This design was run with modified .lib files in place of the original ASAP7 PDK's. Gate delays, capacitances and power were changed (see the excerpt below), so these are not the results of the original ASAP7. The PDK's .lef, .gds and wire RC files are unchanged.

## config.mk

```make
export PLATFORM = asap7
export DESIGN_NAME = seg_scan_decoder_flat
export DESIGN_NICKNAME = d
export VERILOG_FILES = /design/src/rtl/seg_scan_decoder_if.sv /design/src/rtl/seg_scan_decoder.sv /design/src/flat_wrapper.sv
export SDC_FILE = /design/constraint.sdc
export NUM_CORES = 1
export LEC_CHECK = 0
export ABC_AREA = 1
export BC_NLDM_LIB_FILES = /design/modified/asap7sc7p5t_AO_RVT_FF_nldm_211120.lib /design/modified/asap7sc7p5t_INVBUF_RVT_FF_nldm_220122.lib /design/modified/asap7sc7p5t_OA_RVT_FF_nldm_211120.lib /design/modified/asap7sc7p5t_SIMPLE_RVT_FF_nldm_211120.lib /design/modified/asap7sc7p5t_SEQ_RVT_FF_nldm_220123.lib
export BUFFER_PORTS_ARGS = -buffer_cell BUFx3_ASAP7_75t_R
export CORE_ASPECT_RATIO = 2
export CORE_MARGIN = 0.75
export CORE_UTILIZATION = 40
export CORNER = BC
export DETAILED_ROUTE_END_ITERATION = 16
export GPL_TIMING_DRIVEN = 0
export SLEW_MARGIN = 15
export SYNTH_ARGS = -nofsm -noshare
export SYNTH_HDL_FRONTEND = slang
export SYNTH_SLANG_ARGS = --single-unit
```

## constraint.sdc

```tcl
# times in ps, capacitances in fF
create_clock -name clock -period 300 [get_ports clock]
set_input_delay 30 -clock clock [delete_from_list [all_inputs] [get_ports clock]]
set_output_delay 30 -clock clock [all_outputs]
set_load 1 [all_outputs]
```

## src/rtl/seg_scan_decoder_if.sv

```systemverilog
// seg_scan_decoder_if: scanned 7-segment display bus plus the recovered-frame outputs.
//   master: display driver side, drives segment/bytee/colon and observes the frame outputs.
//   slave : decoder side, receives segment/bytee/colon and drives the frame outputs.
interface seg_scan_decoder_if;
  logic [6:0]  segment;
  logic [3:0]  bytee;
  logic        colon;
  logic [15:0] data_out;
  logic [3:0]  blank_out;
  logic [3:0]  err_out;
  logic        colon_out;
  logic        frame_valid;
  logic        frame_changed;
  modport master (
    output segment, bytee, colon,
    input  data_out, blank_out, err_out, colon_out, frame_valid, frame_changed
  );
  modport slave (
    input  segment, bytee, colon,
    output data_out, blank_out, err_out, colon_out, frame_valid, frame_changed
  );
endinterface

```

## src/rtl/seg_scan_decoder.sv

```systemverilog
// seg_scan_decoder: recovers the 4-digit hex value shown on a multiplexed 7-segment bus.
//   clock : system clock
//   reset : asynchronous active-low reset
//   bus   : slave modport; segment/bytee/colon in, data/blank/err/colon out, frame_valid/frame_changed pulses
module seg_scan_decoder #(
  parameter bit SEG_ACTIVE_LOW = 1'b0,
  parameter bit DIG_ACTIVE_LOW = 1'b0,
  parameter int SETTLE_CYCLES  = 4,
  parameter int TIMEOUT_CYCLES = 65535
) (
  input logic             clock,
  input logic             reset,
  seg_scan_decoder_if.slave bus
);
  localparam logic [1:0]  IDLE        = 2'd0;
  localparam logic [1:0]  SETTLE      = 2'd1;
  localparam logic [1:0]  HOLD        = 2'd2;
  localparam logic [7:0]  SETTLE_LAST = 8'(SETTLE_CYCLES - 1);
  localparam logic [15:0] TMO_LOAD    = 16'(TIMEOUT_CYCLES);
  logic [6:0]  seg_s1_q, seg_s2_q, lseg_q, lseg_d, seg;
  logic [3:0]  dig_s1_q, dig_s2_q, lsel_q, lsel_d, dig;
  logic        col_s1_q, col_s2_q, col;
  logic [1:0]  state_q, state_d, idx;
  logic [7:0]  cnt_q, cnt_d;
  logic [15:0] tmo_q, tmo_d, shd_q, data_q, pub_data;
  logic [3:0]  blk_q, serr_q, seen_q, seen_d, blank_q, err_q, pub_blank, pub_err;
  logic        colacc_q, colacc_d, colon_q, fv_q, fc_q, have_q;
  logic        sel_ok, restart, sample, expire, publish, changed;
  logic [5:0]  dec;
  // {err, blank, nibble}
  function automatic logic [5:0] decode(input logic [6:0] p);
    case (p)
      7'h3F: decode = 6'h00;
      7'h06: decode = 6'h01;
      7'h5B: decode = 6'h02;
      7'h4F: decode = 6'h03;
      7'h66: decode = 6'h04;
      7'h6D: decode = 6'h05;
      7'h7D: decode = 6'h06;
      7'h07: decode = 6'h07;
      7'h7F: decode = 6'h08;
      7'h6F: decode = 6'h09;
      7'h77: decode = 6'h0A;
      7'h7C: decode = 6'h0B;
      7'h39: decode = 6'h0C;
      7'h5E: decode = 6'h0D;
      7'h79: decode = 6'h0E;
      7'h71: decode = 6'h0F;
      7'h00: decode = 6'b01_0000;
      default: decode = 6'b10_1111;
    endcase
  endfunction
  assign seg    = seg_s2_q ^ {7{SEG_ACTIVE_LOW}};
  assign dig    = dig_s2_q ^ {4{DIG_ACTIVE_LOW}};
  assign col    = col_s2_q;
  assign sel_ok = (dig != 4'd0) && ((dig & (dig - 4'd1)) == 4'd0);
  assign idx    = lsel_q[3] ? 2'd3 : lsel_q[2] ? 2'd2 : lsel_q[1] ? 2'd1 : 2'd0;
  assign dec    = decode(lseg_q);
  always_comb begin
    // restart = re-latch the current select/segments and begin a fresh settle window
    restart   = (state_q == IDLE)   ? sel_ok :
                (state_q == SETTLE) ? (dig != lsel_q || seg != lseg_q) :
                (state_q == HOLD)   ? (dig != lsel_q) : 1'b1;
    sample    = !restart && state_q == SETTLE && cnt_q == SETTLE_LAST;
    state_d   = restart ? (sel_ok ? SETTLE : IDLE) : sample ? HOLD : state_q;
    lsel_d    = restart ? dig : lsel_q;
    lseg_d    = restart ? seg : lseg_q;
    cnt_d     = restart ? 8'd0 : (state_q == SETTLE && !sample) ? cnt_q + 8'd1 : cnt_q;
    // an expiry coinciding with a sample is deferred one cycle so the frame includes it
    expire    = seen_q != 4'h0 && tmo_q == 16'h0;
    publish   = seen_q == 4'hF || (expire && !sample);
    seen_d    = (publish ? 4'h0 : seen_q) | (sample ? 4'b0001 << idx : 4'h0);
    colacc_d  = (publish ? 1'b0 : colacc_q) | (sample & col);
    tmo_d     = ((sample && !expire) || publish) ? TMO_LOAD :
                (seen_q != 4'h0 && tmo_q != 16'h0) ? tmo_q - 16'd1 : tmo_q;
    pub_data  = shd_q & {{4{seen_q[3]}}, {4{seen_q[2]}}, {4{seen_q[1]}}, {4{seen_q[0]}}};
    pub_blank = blk_q | ~seen_q;
    pub_err   = serr_q & seen_q;
    changed   = !have_q || {pub_data, pub_blank, pub_err} != {data_q, blank_q, err_q};
  end
  always_ff @(posedge clock or negedge reset) begin
    if (!reset) begin
      seg_s1_q <= '0;
      seg_s2_q <= '0;
      dig_s1_q <= '0;
      dig_s2_q <= '0;
      col_s1_q <= 1'b0;
      col_s2_q <= 1'b0;
      state_q  <= IDLE;
      lsel_q   <= '0;
      lseg_q   <= '0;
      cnt_q    <= '0;
      tmo_q    <= '0;
      shd_q    <= '0;
      blk_q    <= '0;
      serr_q   <= '0;
      seen_q   <= '0;
      colacc_q <= 1'b0;
      data_q   <= '0;
      blank_q  <= '0;
      err_q    <= '0;
      colon_q  <= 1'b0;
      fv_q     <= 1'b0;
      fc_q     <= 1'b0;
      have_q   <= 1'b0;
    end else begin
      seg_s1_q <= bus.segment;
      seg_s2_q <= seg_s1_q;
      dig_s1_q <= bus.bytee;
      dig_s2_q <= dig_s1_q;
      col_s1_q <= bus.colon;
      col_s2_q <= col_s1_q;
      state_q  <= state_d;
      lsel_q   <= lsel_d;
      lseg_q   <= lseg_d;
      cnt_q    <= cnt_d;
      tmo_q    <= tmo_d;
      seen_q   <= seen_d;
      colacc_q <= colacc_d;
      if (sample) begin
        shd_q[{idx, 2'b00} +: 4] <= dec[3:0];
        blk_q[idx]               <= dec[4];
        serr_q[idx]              <= dec[5];
      end
      if (publish) begin
        data_q  <= pub_data;
        blank_q <= pub_blank;
        err_q   <= pub_err;
        colon_q <= colacc_q;
        have_q  <= 1'b1;
      end
      fv_q <= publish;
      fc_q <= publish && changed;
    end
  end
  assign bus.data_out      = data_q;
  assign bus.blank_out     = blank_q;
  assign bus.err_out       = err_q;
  assign bus.colon_out     = colon_q;
  assign bus.frame_valid   = fv_q;
  assign bus.frame_changed = fc_q;
endmodule
```

## src/flat_wrapper.sv

```systemverilog
// flat-port wrapper written by rule: the top's interface ports become plain ports
module seg_scan_decoder_flat 
#(
  parameter bit SEG_ACTIVE_LOW = 1'b0,
  parameter bit DIG_ACTIVE_LOW = 1'b0,
  parameter int SETTLE_CYCLES  = 4,
  parameter int TIMEOUT_CYCLES = 65535
)
  (clock, reset, bus_segment, bus_bytee, bus_colon, bus_data_out, bus_blank_out, bus_err_out, bus_colon_out, bus_frame_valid, bus_frame_changed);
  seg_scan_decoder_if bus_i ();
  input logic clock;
  input logic reset;
  input wire logic [$bits(bus_i.segment)-1:0] bus_segment;
  input wire logic [$bits(bus_i.bytee)-1:0] bus_bytee;
  input wire logic [$bits(bus_i.colon)-1:0] bus_colon;
  output wire logic [$bits(bus_i.data_out)-1:0] bus_data_out;
  output wire logic [$bits(bus_i.blank_out)-1:0] bus_blank_out;
  output wire logic [$bits(bus_i.err_out)-1:0] bus_err_out;
  output wire logic [$bits(bus_i.colon_out)-1:0] bus_colon_out;
  output wire logic [$bits(bus_i.frame_valid)-1:0] bus_frame_valid;
  output wire logic [$bits(bus_i.frame_changed)-1:0] bus_frame_changed;
  assign bus_i.segment = bus_segment;
  assign bus_i.bytee = bus_bytee;
  assign bus_i.colon = bus_colon;
  assign bus_data_out = bus_i.data_out;
  assign bus_blank_out = bus_i.blank_out;
  assign bus_err_out = bus_i.err_out;
  assign bus_colon_out = bus_i.colon_out;
  assign bus_frame_valid = bus_i.frame_valid;
  assign bus_frame_changed = bus_i.frame_changed;
  seg_scan_decoder #(.SEG_ACTIVE_LOW(SEG_ACTIVE_LOW), .DIG_ACTIVE_LOW(DIG_ACTIVE_LOW), .SETTLE_CYCLES(SETTLE_CYCLES), .TIMEOUT_CYCLES(TIMEOUT_CYCLES)) u_core (.clock(clock), .reset(reset), .bus(bus_i));
endmodule
```

## asap7_excerpts/config.mk

```make
# Some lines of asap7/config.mk
# The design's config.mk overrides what is set with ?=.
export DONT_USE_CELLS          = *x1p*_ASAP7* *xp*_ASAP7*
export DONT_USE_CELLS          += SDF* ICG*
export MIN_ROUTING_LAYER       ?= M2
export MIN_CLK_ROUTING_LAYER   ?= M4
export MAX_ROUTING_LAYER       ?= M7
```

## asap7_excerpts/tech.lef

```lef
# Some lines of asap7/lef/asap7_tech_1x_201209.lef
LAYER M1
  TYPE ROUTING ;
  DIRECTION VERTICAL ;
  PITCH 0.036 ;
  WIDTH 0.018 ;
END M1
LAYER M2
  TYPE ROUTING ;
  DIRECTION HORIZONTAL ;
  WIDTH 0.018 ;
  PITCH 0.045 0.036 ;
END M2
LAYER M3
  TYPE ROUTING ;
  DIRECTION VERTICAL ;
  PITCH 0.036 ;
  WIDTH 0.018 ;
END M3
LAYER M4
  TYPE ROUTING ;
  DIRECTION HORIZONTAL ;
  PITCH 0.048 ;
  WIDTH 0.024 ;
END M4
LAYER M5
  TYPE ROUTING ;
  DIRECTION VERTICAL ;
  PITCH 0.048 ;
  WIDTH 0.024 ;
END M5
LAYER M6
  TYPE ROUTING ;
  DIRECTION HORIZONTAL ;
  PITCH 0.064 ;
  WIDTH 0.032 ;
END M6
LAYER M7
  TYPE ROUTING ;
  DIRECTION VERTICAL ;
  PITCH 0.064 ;
  WIDTH 0.032 ;
  TYPE ROUTING ;
  DIRECTION VERTICAL ;
END M7
# Some lines of asap7/lef/asap7sc7p5t_28_R_1x_220121a.lef
SITE asap7sc7p5t
  CLASS CORE ;
  SIZE 0.054 BY 0.270 ;
END asap7sc7p5t
```

## asap7_excerpts/setRC.tcl

```tcl
# Some lines of asap7/setRC.tcl
# kohm/um and fF/um, for estimates until the routed wires are extracted.
set_layer_rc -layer M2 -resistance 4.62311E-02 -capacitance 1.84542E-01
set_layer_rc -layer M3 -resistance 3.63251E-02 -capacitance 1.53955E-01
set_layer_rc -layer M4 -resistance 2.03083E-02 -capacitance 1.89434E-01
set_layer_rc -layer M5 -resistance 1.93005E-02 -capacitance 1.71593E-01
set_layer_rc -layer M6 -resistance 1.18619E-02 -capacitance 1.76146E-01
set_layer_rc -layer M7 -resistance 1.25311E-02 -capacitance 1.47030E-01
set_wire_rc -signal -resistance 3.23151E-02 -capacitance 1.73323E-01
set_wire_rc -clock -resistance 5.13971E-02 -capacitance 1.44549E-01
```

## asap7_excerpts/modified/cells.lib

```liberty
/* modified .lib: these are not the original PDK's values */
/* An excerpt, not the whole library; the values are the modified ones that the flow read. Cells:
   for some kinds of gate, the type with the most instances after synthesis (run 1). It also covers
   part of the worst setup path after synthesis (run 1). Delay tables are given for some arcs of
   that path, cut to the rows and columns near its slews and loads. Of an arc's conditions, only
   those that set its delay on the path are kept. The other tables are samples, cut to their first
   index points. All files have the units and conditions of the first. Everything else is left out.
   */
/* /design/modified/asap7sc7p5t_AO_RVT_FF_nldm_211120.lib (modified) */
library (asap7sc7p5t_AO_RVT_FF_nldm_211120) {
  delay_model : table_lookup;
  capacitive_load_unit (1,ff);
  leakage_power_unit : "1pW";
  time_unit : "1ps";
  voltage_unit : "1V";
  nom_voltage : 0.77;
  lu_table_template (delay_template_7x7_x1) {
    variable_1 : input_net_transition;
    variable_2 : total_output_net_capacitance;
  }
  power_lut_template (power_template_7x7_x1) {
    variable_1 : input_transition_time;
    variable_2 : total_output_net_capacitance;
  }
  cell (AO21x1_ASAP7_75t_R) {
    area : 0.08748;
    leakage_power () {
      value : 56.5904;
    }
    pin (Y) {
      direction : output;
      function : "(A1 * A2) + (B)";
      max_capacitance : 46.08;
      internal_power () {
        related_pin : "B";
        when : "(!A1 * !A2)";
        rise_power (power_template_7x7_x1) {
          index_1 ("5, 10");
          index_2 ("0.72, 1.44");
          values ( \
            "0.134528, 0.140857", \
            "0.128069, 0.133276" \
          );
        }
      }
    }
    pin (A1) {
      direction : input;
      capacitance : 0.657208;
      rise_capacitance : 0.657208;
      fall_capacitance : 0.648293;
    }
    pin (A2) {
      direction : input;
      capacitance : 0.672223;
      rise_capacitance : 0.672223;
      fall_capacitance : 0.672041;
    }
    pin (B) {
      direction : input;
      capacitance : 0.672531;
      rise_capacitance : 0.664427;
      fall_capacitance : 0.672531;
    }
  }
  cell (AOI21x1_ASAP7_75t_R) {
    area : 0.11664;
    pin (Y) {
      direction : output;
      function : "(!A1 * !B) + (!A2 * !B)";
      max_capacitance : 23.04;
      timing () {
        related_pin : "A2";
        timing_sense : negative_unate;
        timing_type : combinational;
        cell_rise (delay_template_7x7_x1) {
          index_1 ("5, 10, 20, 40");
          index_2 ("11.52, 23.04");
          values ( \
            "42.3957, 77.6828", \
            "43.9474, 79.2039", \
            "46.9156, 82.1538", \
            "52.7487, 87.824" \
          );
        }
      }
    }
    pin (A1) {
      direction : input;
      capacitance : 1.31418;
      rise_capacitance : 1.29668;
      fall_capacitance : 1.31418;
    }
    pin (A2) {
      direction : input;
      capacitance : 1.15516;
      rise_capacitance : 1.15417;
      fall_capacitance : 1.15516;
    }
    pin (B) {
      direction : input;
      capacitance : 1.31612;
      rise_capacitance : 1.31612;
      fall_capacitance : 1.31348;
    }
  }
}
/* /design/modified/asap7sc7p5t_INVBUF_RVT_FF_nldm_220122.lib (modified) */
library (asap7sc7p5t_INVBUF_RVT_FF_nldm_211120) {
  lu_table_template (delay_template_7x7_x1) {
    variable_1 : input_net_transition;
    variable_2 : total_output_net_capacitance;
  }
  cell (BUFx2_ASAP7_75t_R) {
    area : 0.0729;
    leakage_power () {
      value : 55.6663;
    }
    pin (Y) {
      direction : output;
      function : "A";
      max_capacitance : 92.16;
    }
    pin (A) {
      direction : input;
      capacitance : 0.582812;
      rise_capacitance : 0.582812;
      fall_capacitance : 0.582473;
    }
  }
  cell (BUFx3_ASAP7_75t_R) {
    area : 0.08748;
    pin (Y) {
      direction : output;
      function : "A";
      max_capacitance : 92.16;
      timing () {
        related_pin : "A";
        timing_sense : positive_unate;
        timing_type : combinational;
        cell_fall (delay_template_7x7_x1) {
          index_1 ("20, 40");
          index_2 ("5.76, 11.52, 23.04");
          values ( \
            "26.0711, 31.9903, 43.1619", \
            "32.0152, 38.0509, 49.2755" \
          );
        }
      }
    }
    pin (A) {
      direction : input;
      capacitance : 0.700448;
      rise_capacitance : 0.7003;
      fall_capacitance : 0.700448;
    }
  }
  cell (INVx1_ASAP7_75t_R) {
    area : 0.04374;
    leakage_power () {
      value : 20.5482;
    }
    pin (Y) {
      direction : output;
      function : "!A";
      max_capacitance : 46.08;
    }
    pin (A) {
      direction : input;
      capacitance : 0.779436;
      rise_capacitance : 0.779393;
      fall_capacitance : 0.779436;
    }
  }
  cell (INVx2_ASAP7_75t_R) {
    area : 0.05832;
    pin (Y) {
      direction : output;
      function : "!A";
      max_capacitance : 92.16;
      timing () {
        related_pin : "A";
        timing_sense : negative_unate;
        timing_type : combinational;
        cell_rise (delay_template_7x7_x1) {
          index_1 ("10, 20, 40");
          index_2 ("1.44, 2.88");
          values ( \
            "8.60011, 11.6851", \
            "11.3148, 15.4302", \
            "15.0399, 20.483" \
          );
        }
      }
    }
    pin (A) {
      direction : input;
      capacitance : 1.50531;
      rise_capacitance : 1.50422;
      fall_capacitance : 1.50531;
    }
  }
}
/* /design/modified/asap7sc7p5t_OA_RVT_FF_nldm_211120.lib (modified) */
library (asap7sc7p5t_OA_RVT_FF_nldm_211120) {
  lu_table_template (delay_template_7x7_x1) {
    variable_1 : input_net_transition;
    variable_2 : total_output_net_capacitance;
  }
  cell (OAI21x1_ASAP7_75t_R) {
    area : 0.11664;
    leakage_power () {
      value : 110.805;
    }
    pin (Y) {
      direction : output;
      function : "(!A1 * !A2) + (!B)";
      max_capacitance : 46.08;
      timing () {
        related_pin : "B";
        timing_sense : negative_unate;
        timing_type : combinational;
        when : "(!A1 * A2)";
        cell_rise (delay_template_7x7_x1) {
          index_1 ("10, 20");
          index_2 ("0.72, 1.44, 2.88");
          values ( \
            "6.4051, 7.85603, 10.2586", \
            "8.33522, 10.3087, 13.4478" \
          );
        }
      }
    }
    pin (A1) {
      direction : input;
      capacitance : 1.63576;
      rise_capacitance : 1.63576;
      fall_capacitance : 1.61689;
    }
    pin (A2) {
      direction : input;
      capacitance : 1.42417;
      rise_capacitance : 1.42245;
      fall_capacitance : 1.42417;
    }
    pin (B) {
      direction : input;
      capacitance : 1.82013;
      rise_capacitance : 1.81932;
      fall_capacitance : 1.82013;
    }
  }
}
/* /design/modified/asap7sc7p5t_SIMPLE_RVT_FF_nldm_211120.lib (modified) */
library (asap7sc7p5t_SIMPLE_RVT_FF_nldm_250407) {
  lu_table_template (delay_template_7x7) {
    variable_1 : input_net_transition;
    variable_2 : total_output_net_capacitance;
  }
  power_lut_template (power_template_7x7) {
    variable_1 : input_transition_time;
    variable_2 : total_output_net_capacitance;
  }
  cell (AND3x1_ASAP7_75t_R) {
    area : 0.08748;
    cell_leakage_power : 72.865;
    leakage_power () {
      value : 72.865;
    }
    pin (Y) {
      direction : output;
      function : "(A * B * C)";
      max_capacitance : 46.08;
      timing () {
        related_pin : "A";
        timing_sense : positive_unate;
        timing_type : combinational;
        cell_rise (delay_template_7x7) {
          index_1 ("5, 10");
          index_2 ("0.72, 1.44");
          values ( \
            "27.0981, 31.5023", \
            "29.2585, 33.6381" \
          );
        }
      }
    }
    pin (A) {
      direction : input;
      capacitance : 0.712121;
      rise_capacitance : 0.71114;
      fall_capacitance : 0.712121;
    }
    pin (B) {
      direction : input;
      capacitance : 0.667567;
      rise_capacitance : 0.667567;
      fall_capacitance : 0.655391;
    }
    pin (C) {
      direction : input;
      capacitance : 0.703505;
      rise_capacitance : 0.703505;
      fall_capacitance : 0.690491;
    }
  }
  cell (NAND2x1_ASAP7_75t_R) {
    area : 0.08748;
    cell_leakage_power : 83.9762;
    leakage_power () {
      value : 83.9762;
    }
    pin (Y) {
      direction : output;
      function : "(!A) + (!B)";
      max_capacitance : 46.08;
      timing () {
        related_pin : "B";
        timing_sense : negative_unate;
        timing_type : combinational;
        cell_rise (delay_template_7x7) {
          index_1 ("20, 40, 80");
          index_2 ("0.72, 1.44");
          values ( \
            "14.2656, 18.2328", \
            "18.9282, 24.1258", \
            "25.9144, 32.7583" \
          );
        }
      }
    }
    pin (A) {
      direction : input;
      capacitance : 1.42425;
      rise_capacitance : 1.42425;
      fall_capacitance : 1.37981;
    }
    pin (B) {
      direction : input;
      capacitance : 1.42633;
      rise_capacitance : 1.4242;
      fall_capacitance : 1.42633;
    }
  }
  cell (NOR2x1_ASAP7_75t_R) {
    area : 0.08748;
    cell_leakage_power : 33.9459;
    leakage_power () {
      value : 33.9459;
    }
    pin (Y) {
      direction : output;
      function : "(!A * !B)";
      max_capacitance : 46.08;
      internal_power () {
        related_pin : "B";
        rise_power (power_template_7x7) {
          index_1 ("5, 10, 20");
          index_2 ("0.72, 1.44");
          values ( \
            "0.646882, 0.661832", \
            "0.630261, 0.642659", \
            "0.627324, 0.633615" \
          );
        }
      }
    }
    pin (A) {
      direction : input;
      capacitance : 1.15481;
      rise_capacitance : 1.11592;
      fall_capacitance : 1.15481;
    }
    pin (B) {
      direction : input;
      capacitance : 1.17044;
      rise_capacitance : 1.17044;
      fall_capacitance : 1.16836;
    }
  }
  cell (NOR3x1_ASAP7_75t_R) {
    area : 0.16038;
    pin (Y) {
      direction : output;
      function : "(!A * !B * !C)";
      max_capacitance : 46.08;
      timing () {
        related_pin : "B";
        timing_sense : negative_unate;
        timing_type : combinational;
        cell_fall (delay_template_7x7) {
          index_1 ("10, 20, 40, 80");
          index_2 ("0.72, 1.44, 2.88, 5.76");
          values ( \
            "11.3286, 13.4204, 17.46, 25.3277", \
            "14.2735, 16.7523, 21.0113, 28.9127", \
            "18.3376, 21.494, 27.0267, 36.1171", \
            "23.9065, 28.087, 35.1618, 46.9737" \
          );
        }
      }
    }
    pin (A) {
      direction : input;
      capacitance : 1.52134;
      rise_capacitance : 1.52134;
      fall_capacitance : 1.51635;
    }
    pin (B) {
      direction : input;
      capacitance : 1.48028;
      rise_capacitance : 1.42805;
      fall_capacitance : 1.48028;
    }
    pin (C) {
      direction : input;
      capacitance : 1.43863;
      rise_capacitance : 1.38072;
      fall_capacitance : 1.43863;
    }
  }
  cell (OR4x1_ASAP7_75t_R) {
    area : 0.10206;
    cell_leakage_power : 51.2176;
    leakage_power () {
      value : 51.2176;
    }
    pin (Y) {
      direction : output;
      function : "(A) + (B) + (C) + (D)";
      max_capacitance : 46.08;
      timing () {
        related_pin : "A";
        timing_sense : positive_unate;
        timing_type : combinational;
        cell_rise (delay_template_7x7) {
          index_1 ("5, 10");
          index_2 ("0.72, 1.44, 2.88");
          values ( \
            "13.3919, 16.157, 21.3426", \
            "15.3054, 18.0738, 23.2746" \
          );
        }
      }
    }
    pin (A) {
      direction : input;
      capacitance : 0.670069;
      rise_capacitance : 0.670069;
      fall_capacitance : 0.668488;
    }
    pin (B) {
      direction : input;
      capacitance : 0.625918;
      rise_capacitance : 0.614187;
      fall_capacitance : 0.625918;
    }
    pin (C) {
      direction : input;
      capacitance : 0.624581;
      rise_capacitance : 0.611659;
      fall_capacitance : 0.624581;
    }
    pin (D) {
      direction : input;
      capacitance : 0.643052;
      rise_capacitance : 0.629003;
      fall_capacitance : 0.643052;
    }
  }
  cell (TIEHIx1_ASAP7_75t_R) {
    area : 0.04374;
    cell_leakage_power : 0.925385;
    leakage_power () {
      value : 0.925385;
    }
    pin (H) {
      direction : output;
      function : "1";
    }
  }
  cell (XOR2x2_ASAP7_75t_R) {
    area : 0.16038;
    cell_leakage_power : 107.25;
    leakage_power () {
      value : 107.25;
    }
    pin (Y) {
      direction : output;
      function : "(A * !B) + (!A * B)";
      max_capacitance : 92.16;
      timing () {
        related_pin : "A";
        timing_sense : non_unate;
        timing_type : combinational;
        cell_rise (delay_template_7x7) {
          index_1 ("5, 10, 20");
          index_2 ("1.44, 2.88");
          values ( \
            "30.7469, 34.188", \
            "32.7, 36.1466", \
            "36.0967, 39.5461" \
          );
        }
      }
    }
    pin (A) {
      direction : input;
      capacitance : 1.11533;
      rise_capacitance : 1.02897;
      fall_capacitance : 1.11533;
    }
    pin (B) {
      direction : input;
      capacitance : 1.21155;
      rise_capacitance : 1.21155;
      fall_capacitance : 1.20422;
    }
  }
}
/* /design/modified/asap7sc7p5t_SEQ_RVT_FF_nldm_220123.lib (modified) */
library (asap7sc7p5t_SEQ_RVT_FF_nldm_220123) {
  lu_table_template (delay_template_7x7) {
    variable_1 : input_net_transition;
    variable_2 : total_output_net_capacitance;
  }
  power_lut_template (passive_power_template_7x1) {
    variable_1 : input_transition_time;
  }
  cell (DFFASRHQNx1_ASAP7_75t_R) {
    area : 0.37908;
    leakage_power () {
      value : 226.898;
    }
    pin (QN) {
      direction : output;
      function : "IQN";
      max_capacitance : 46.08;
      timing () {
        related_pin : "CLK";
        timing_sense : non_unate;
        timing_type : rising_edge;
        cell_fall (delay_template_7x7) {
          index_1 ("5, 10");
          index_2 ("1.44, 2.88, 5.76, 11.52");
          values ( \
            "44.8892, 51.8998, 62.5928, 79.8375", \
            "46.5955, 53.6069, 64.2966, 81.5407" \
          );
        }
      }
    }
    pin (CLK) {
      direction : input;
      capacitance : 0.503152;
      rise_capacitance : 0.503152;
      fall_capacitance : 0.502958;
      internal_power () {
        when : "(!D * !RESETN * !SETN * !QN)";
        rise_power (passive_power_template_7x1) {
          index_1 ("5, 10, 20");
          values ( \
            "0.364605, 0.359329, 0.354219" \
          );
        }
      }
    }
    pin (D) {
      direction : input;
      capacitance : 0.623429;
      rise_capacitance : 0.623429;
      fall_capacitance : 0.620511;
    }
    pin (RESETN) {
      direction : input;
      capacitance : 0.802909;
      rise_capacitance : 0.802909;
      fall_capacitance : 0.800303;
    }
    pin (SETN) {
      direction : input;
      capacitance : 1.16446;
      rise_capacitance : 1.16211;
      fall_capacitance : 1.16446;
    }
    ff (IQN,IQNN) {
      clear : "!SETN";
      clocked_on : "CLK";
      next_state : "!D";
      preset : "!RESETN";
    }
  }
}
```

# results with the modified .lib
# == Cells and area after synthesis (run 1), for the excerpt's cell types ==
# synth_cells_by_type
lib_cell,n,total_area_um2
INVx1,125,5.468
NOR2x1,123,10.760
DFFASRHQNx1,118,44.731
AO21x1,70,6.124
NAND2x1,39,3.412
OAI21x1,31,3.616
XOR2x2,28,4.491
AOI21x1,17,1.983
OR4x1,16,1.633
NOR3x1,13,2.085
BUFx2,12,0.875
AND3x1,10,0.875
BUFx3,7,0.612
INVx2,3,0.175
TIEHIx1,1,0.044
types not in the excerpt (18),62,7.873
all cells,675,94.755

# == Slew, load and delay along the worst setup path after synthesis (run 1) ==
# Ideal clock, no wire load.
# synth_path_start
kind,register -> register
launch_clk_at_ps,0.0
# synth_arcs
lib_cell,pins,edge_in_out,input_slew_ps,fanout,load_fF,arc_delay_ps,t_out_ps
DFFASRHQNx1,CLK->QN,rise->fall,0.0,3,3.24,51.5,51.5
INVx2,A->Y,fall->rise,31.7,2,1.98,15.3,66.8
NOR2x1,B->Y,rise->fall,18.3,3,2.21,15.2,82.0
INVx1,A->Y,fall->rise,22.4,3,3.21,24.1,106.1
NOR3x1,B->Y,rise->fall,32.4,2,2.21,22.4,128.5
NAND2x1,B->Y,fall->rise,24.9,1,1.42,19.6,148.1
OAI21x1,A2->Y,rise->fall,22.6,1,1.16,10.8,158.9
AOI21x1,A2->Y,fall->rise,15.0,10,12.35,48.0,206.9
NOR2x2,B->Y,rise->fall,91.5,2,2.12,19.7,226.6
BUFx3,A->Y,fall->fall,24.8,10,9.53,31.4,258.0
BUFx2,A->Y,fall->fall,23.5,10,6.48,31.9,289.8
AO21x1,A1->Y,fall->fall,23.7,1,1.82,27.4,317.2
OAI21x1,B->Y,fall->rise,15.9,1,0.62,7.3,324.5
# synth_capture
arrival_ps,324.5
required_time_ps,282.5
path_slack_ps,-42.0

# results with the modified .lib
==> out/results.ini, run 1 <==
[timing]
max_freq_mhz=3160
final-max-slew-violation-count=0
fin_crit_sh_pct=105
fin_ws_ps=-16.1
setup_violations=76
slew_headroom_pct=45.6
totalNegativeSetupSlack_ps=-513
fin_crit_ps=316
worst_slew_pin_slew_ps=174
rsz0062_at_grt=true
skew_ps=7.59
hold_violations=0

[floorplanning]
die_area_um2=288
rows=80
start_util_pct=40.4
die_w_um=12.4
ios=41
dieHeight_um=23.3
core_um2=234

[place]
gp_congestion=0.566
port_buffers=40
place_hpwl_um=1390

[critical_path]
slowest_delay_ps=53
rrSetupSlack_ps=-16
crit_type=reg -> reg
worst_setup_path_end_kind=flop
crit_family=simple AND/OR/NAND/NOR gates
crit_path_start_kind=flop
r2r_cells=12
worst_ep_required_time_ps=355
critPathSlowestCell=DFFASRHQNx1
critPathBufInv=4
critPathMaxFanout=6
cp.arrival_ps=371
rr_startpoint=u_core.dig[2]
regToRegEndpoint=u_core.tmo_q[2]
cp_cell_sequence=BUFx3, XOR2x2, NOR2x1, AND3x1, BUFx3, INVx1, NOR2x1, OAI21x1, NOR2x2, NOR2x2, BUFx6f, NAND2x2

[clocking]
clock_path_buffers=2
clk-insertion-delay-late_ps=76
root_buffer=BUFx8
cts_tree=built
cts-buffers-inserted=17
htreeDepth=4
clock_sinks=118
clk_pin_slew_worst_paths_ps=11

[final_layout]
seq_area_um2=44.7
multiInputGateArea_um2=44.7
n_fill_cell=1265
utilization_pct=56.3
area_growth_syn_to_layout_pct=39.2
final_cell_mix=DFFASRHQNx1 (118), TIEHIx1 (118), INVx1 (114), BUFx3 (101), NOR2x1 (100)
nNetsFinal=995
drive_above_1_share_pct=33.2
num_antenna_cells=0

[synthesis]
ys_ff_latch=118
synth_area_leader_cell=DFFASRHQNx1
yosysSeqAreaShare_pct=47.2
netlist_area_um2=94.8
synth.distinct_cells=33
netlist_top_cells_area=DFFASRHQNx1 (47%), NOR2x1 (11%), AO21x1 (6.5%)
synth.avg_cell_area_um2=0.140
yosys_warnings=1
syn_inst=675
synth_top_area_share_pct=47.2

[drt]
firstDrtPassIters=4
routedWlPerCell_um=1.70
wl_m3_um=1260
ant_nets=0
drc=0
wl_m4_um=78
routed_via_density=5.64
wl_m2_um=575
dr_total_vias=6507
wl_um=1960
drt_first_iter_violations=95

[pwr]
switching_share_pct=35.0
pwr-share-comb_pct=44.8
ir_worst_vdd_mv=10.8
p_int_mw=2.27
p_seq_share_pct=24.0
p_switching_mw=1.23
cellPowerDensity_nw_per_um2=26500
power.share.clock_pct=31.2
p_leak_nw=61.4

[outcome]
outcome=finished, violations left
violations=setup timing

[hold_path]
hp-class=in -> async

[run]
maxCapViolations=0

[global_route]
grt_max_degree=43
grt_use_total_pct=8.94
grt_pass1_wl_um=3200
grt_overflow_total=0
grt_pass1_vias=6525

-- how the worst max path moves through the flow --
stage / startpoint / to / cells after the start
after CTS: u_core.state_q[1] / u_core.tmo_q[4] / 13
after global placement: u_core.state_q[1] / u_core.lsel_q[1] / 11
after floorplan: u_core.state_q[1] / u_core.tmo_q[13] / 13
after global routing: u_core.state_q[1] / u_core.tmo_q[4] / 13
after detailed placement: u_core.state_q[1] / u_core.lsel_q[1] / 11
final: u_core.dig[2] / u_core.tmo_q[2] / 12
-- flip-flops by register name, indices dropped and copies added (netlist names) --
name / count
u_core.bus.data_out: 16
u_core.shd_q: 16
u_core.tmo_q: 16
u_core.cnt_q: 8
u_core.lseg_q: 7
u_core.seg: 7
u_core.seg_s1_q: 7
u_core.blk_q: 4
u_core.bus.blank_out: 4
u_core.bus.err_out: 4
u_core.dig: 4
u_core.dig_s1_q: 4
u_core.lsel_q: 4
u_core.seen_q: 4
u_core.serr_q: 4
u_core.state_q: 2
u_core.bus.colon_out: 1
u_core.bus.frame_changed: 1
u_core.bus.frame_valid: 1
u_core.col: 1
u_core.col_s1_q: 1
u_core.colacc_q: 1
u_core.have_q: 1
-- cell type report --
class                           instances  area share (%)
Multi-Input combinational cell        406            33.9
Tap cell                              160            3.54
Timing Repair Buffer                  171            12.4
Clock inverter                          6           0.287
Sequential cell                       118            33.9
Buffer                                 21            2.44
Tie cell                              118            3.91
Inverter                              128            4.48
Clock buffer                           25            5.18
-- cell usage after synthesis (all sizes together) --
library cell,count
OAI22,5
AOI22,2
NAND3,3
OA22,1
NAND2,39
NOR2,127
OA21,7
XNOR2,2
AOI211,5
AO22,5
OR3,3
BUF,22
AO221,4
OR4,16
OR5,1
OAI21,31
DFFASRHQN,118
INV,128
TIEHI,1
AND4,6
NOR3,13
OA211,3
AND2,7
AND3,10
AO21,70
XOR2,28
OR2,1
AOI21,17
-- per-stage QoR --
stage	std cells	setup WS (ps)	area [µm²]	power, mW	hold WS [ps]
5_1_grt	1153	-25.7	132	3.60	4.80
3_5_place_dp	994	-74.5	109	2.00	31.5
4_1_cts	1145	-20.5	130	3.41	2.60
3_3_place_gp	992	-75.3	108	1.99	31.4
6_report	1153	-16.1	132	3.50	4.38
2_1_floorplan	792	-33.6	100	1.85	11.2
-- power groups by stage --
stage	logic [mW]	clock network [mW]	registers [mW]
3_3_place_gp	1.13	0	0.864
6_report	1.57	1.09	0.840
2_1_floorplan	0.999	0	0.849
4_1_cts	1.47	1.10	0.841
3_5_place_dp	1.14	0	0.863
5_1_grt	1.63	1.12	0.849
-- kinds of logic after synthesis --
group	synth area share, %
AOI/OAI and AO/OA	17.0
DFF	47.2
other	0.0462
buffers and inverters	7.99
xor gates and xnor gates	5.08
and+or+nand+nor	22.7
-- timing repair --
item | 4_1_cts | 5_1_grt
hold buffers | 51 | 0
setup buffers | 64 | 13
cloned | 5 | 1
endpoints found under the hold margin | 54 | 0
resized for setup | 86 | 26
endpoints found under the setup margin | 94 | 90
pin swaps | 36 | 19
-- worst min-delay path: stages --
cell,delay (ps)
BUFx2,12
BUFx2,14
BUFx4,23
BUFx16f,23
-- routing by layer --
metal / part of all wire [%] / track usage, %
M4: 4.0 / 2.19
M2: 29 / 14.5
M7: 0 / 0
M6: 0 / 0
M5: 2.0 / 2.55
M3: 65 / 23.2
(Power assumes the default switching activity.)
==> inputs of run 2 (changes only) <==
Settings changed: SETUP_SLACK_MARGIN set to 10.0.
# results with the modified .lib
==> run 2 against run 1 <==
Total power is 3.1% higher. Clock power grew 16%. Highest routed layer is now M7. Setup slack lost 0.90 ps. Final area barely moved. Via count rose by 0.28%. The flow still finishes with violations (setup timing). Non-clock buffer count fell by 7. Wire length fell by 1.6%. Sequential power is essentially flat. Fmax down 0.28%.
==> out/results.ini, run 2 (synthesized netlist as in run 1, its figures left out) <==
[pwr]
ir_worst_vdd_mv=14.1
cellPowerDensity_nw_per_um2=27300
p_leak_nw=61.4

[timing]
rsz0062_at_grt=true
slew_headroom_pct=65.5
fin_crit_sh_pct=106
totalNegativeSetupSlack_ps=-632
fin_crit_ps=317
worst_slew_pin_slew_ps=110
final-max-slew-violation-count=0
hold_violations=0
skew_ps=6.79
fin_ws_ps=-17.0
max_freq_mhz=3150
setup_violations=72

[drt]
drc=0
wl_m2_um=572
firstDrtPassIters=4
dr_total_vias=6525
ant_nets=0
wl_m3_um=1230
routedWlPerCell_um=1.68
drt_first_iter_violations=114
routed_via_density=5.69
wl_m4_um=79
wl_um=1920

[outcome]
outcome=finished, violations left
violations=setup timing

[final_layout]
area_growth_syn_to_layout_pct=39.2
drive_above_1_share_pct=32.6
final_cell_mix=DFFASRHQNx1 (118), TIEHIx1 (118), INVx1 (113), NOR2x1 (104), BUFx3 (100)
num_antenna_cells=0
nNetsFinal=988

[floorplanning]
die_area_um2=288
die_w_um=12.4
ios=41
dieHeight_um=23.3
rows=80
start_util_pct=40.4
core_um2=234

[critical_path]
cp.arrival_ps=372
crit_type=reg -> reg
crit_path_start_kind=flop
worst_setup_path_end_kind=flop
critPathMaxFanout=8
worst_ep_required_time_ps=355
rrSetupSlack_ps=-17

[clocking]
cts-buffers-inserted=17
htreeDepth=4
clock_sinks=118
cts_tree=built
root_buffer=BUFx8
clk_pin_slew_worst_paths_ps=12
clock_path_buffers=2
clk-insertion-delay-late_ps=76

[global_route]
grt_overflow_total=0
grt_use_total_pct=8.77
grt_pass1_vias=6382
grt_max_degree=53
grt_pass1_wl_um=3140

[run]
maxCapViolations=0

[place]
place_hpwl_um=1410
place_ws_ps=-73.8
port_buffers=40
gp_congestion=0.576

[hold_path]
hp-class=in -> async

[run 2: cell count changes in the layout (fill, tap and decap cells not counted), sizes merged]
cell | previous run | this run
BUF | 217 | 210
INV | 134 | 135
[run 2: stage by stage]
stage / instance area, µm² / util (%) / power (mW) / hold slack (ps) / std cells
after floorplan: 101 / - / 1.87 / 11.2 / 792
after global placement: 109 / 46.4 / 2.01 / 31.4 / 992
after detailed placement: 109 / 46.7 / 2.02 / 31.5 / 994
after CTS: 129 / 54.8 / 3.52 / 8.57 / 1127
after global routing: 132 / 56.3 / 3.71 / 9.28 / 1147
final: 132 / 56.3 / 3.61 / 8.87 / 1147
[run 2: what timing repair did]
| item | 4_1_cts | 5_1_grt |
|---|---|---|
| hold buffers | 51 | 0 |
| setup buffers | 48 | 20 |
| pin swaps | 28 | 34 |
| gates cloned | 2 | 1 |
| setup endpoints to repair | 94 | 92 |
| endpoints found under the hold margin | 43 | 0 |
| resized for setup | 53 | 41 |
[run 2: cell type report]
| cell class | instances | area [µm²] |
|---|---|---|
| Tie cell | 118 | 5.16 |
| Buffer | 22 | 3.22 |
| Timing Repair Buffer | 163 | 15.1 |
| Tap cell | 160 | 4.67 |
| Multi-Input combinational cell | 406 | 44.6 |
| Clock buffer | 25 | 7.87 |
| Sequential cell | 118 | 44.7 |
| Clock inverter | 7 | 0.554 |
| Inverter | 128 | 6.02 |
| Fill cell | 1261 | 103 |
[run 2: worst paths after layout]
check | start | to | depth (start not counted)
worst max-delay path | u_core.lseg_q[3] | u_core.tmo_q[2] | 12
worst min-delay path | reset | u_core.bus.frame_valid | 4
worst max register to register | u_core.lseg_q[3] | u_core.tmo_q[2] | 12
worst min register to register | u_core.dig_s1_q[3] | u_core.dig[3] | 1
max in group asynchronous | reset | u_core.bus.data_out[15] | 4
min in group clock | bus_segment[4] | u_core.seg_s1_q[4] | 5
[run 2: critical path, cell delays in order, from the launching register on]
cell	delay, ps
DFFASRHQNx1	47
BUFx6f	22
XOR2x2	33
NOR2x1	12
NAND2x1	24
OAI21x1	11
AOI21x1	26
NOR2x2	18
OAI21x1	16
BUFx6f	26
NOR2x2	16
BUFx6f	22
NAND2x1	15
[run 2: per-layer routing]
metal  vias up  part of all wire [%]  track usage, %
M7           -                 0.052               0
M1        2619                     -               -
M4          34                   4.1            2.28
M6           2                     0               0
M5           2                   2.0            2.71
M3         175                    64            22.1
M2        3693                    30            14.7
[run 2: where the power goes]
group          leakage, nW  internal (mW)  switching, mW  total, mW
registers             15.2          0.720          0.123      0.842
clock network         5.35          0.930          0.328       1.26
logic                 40.9          0.705          0.800       1.51
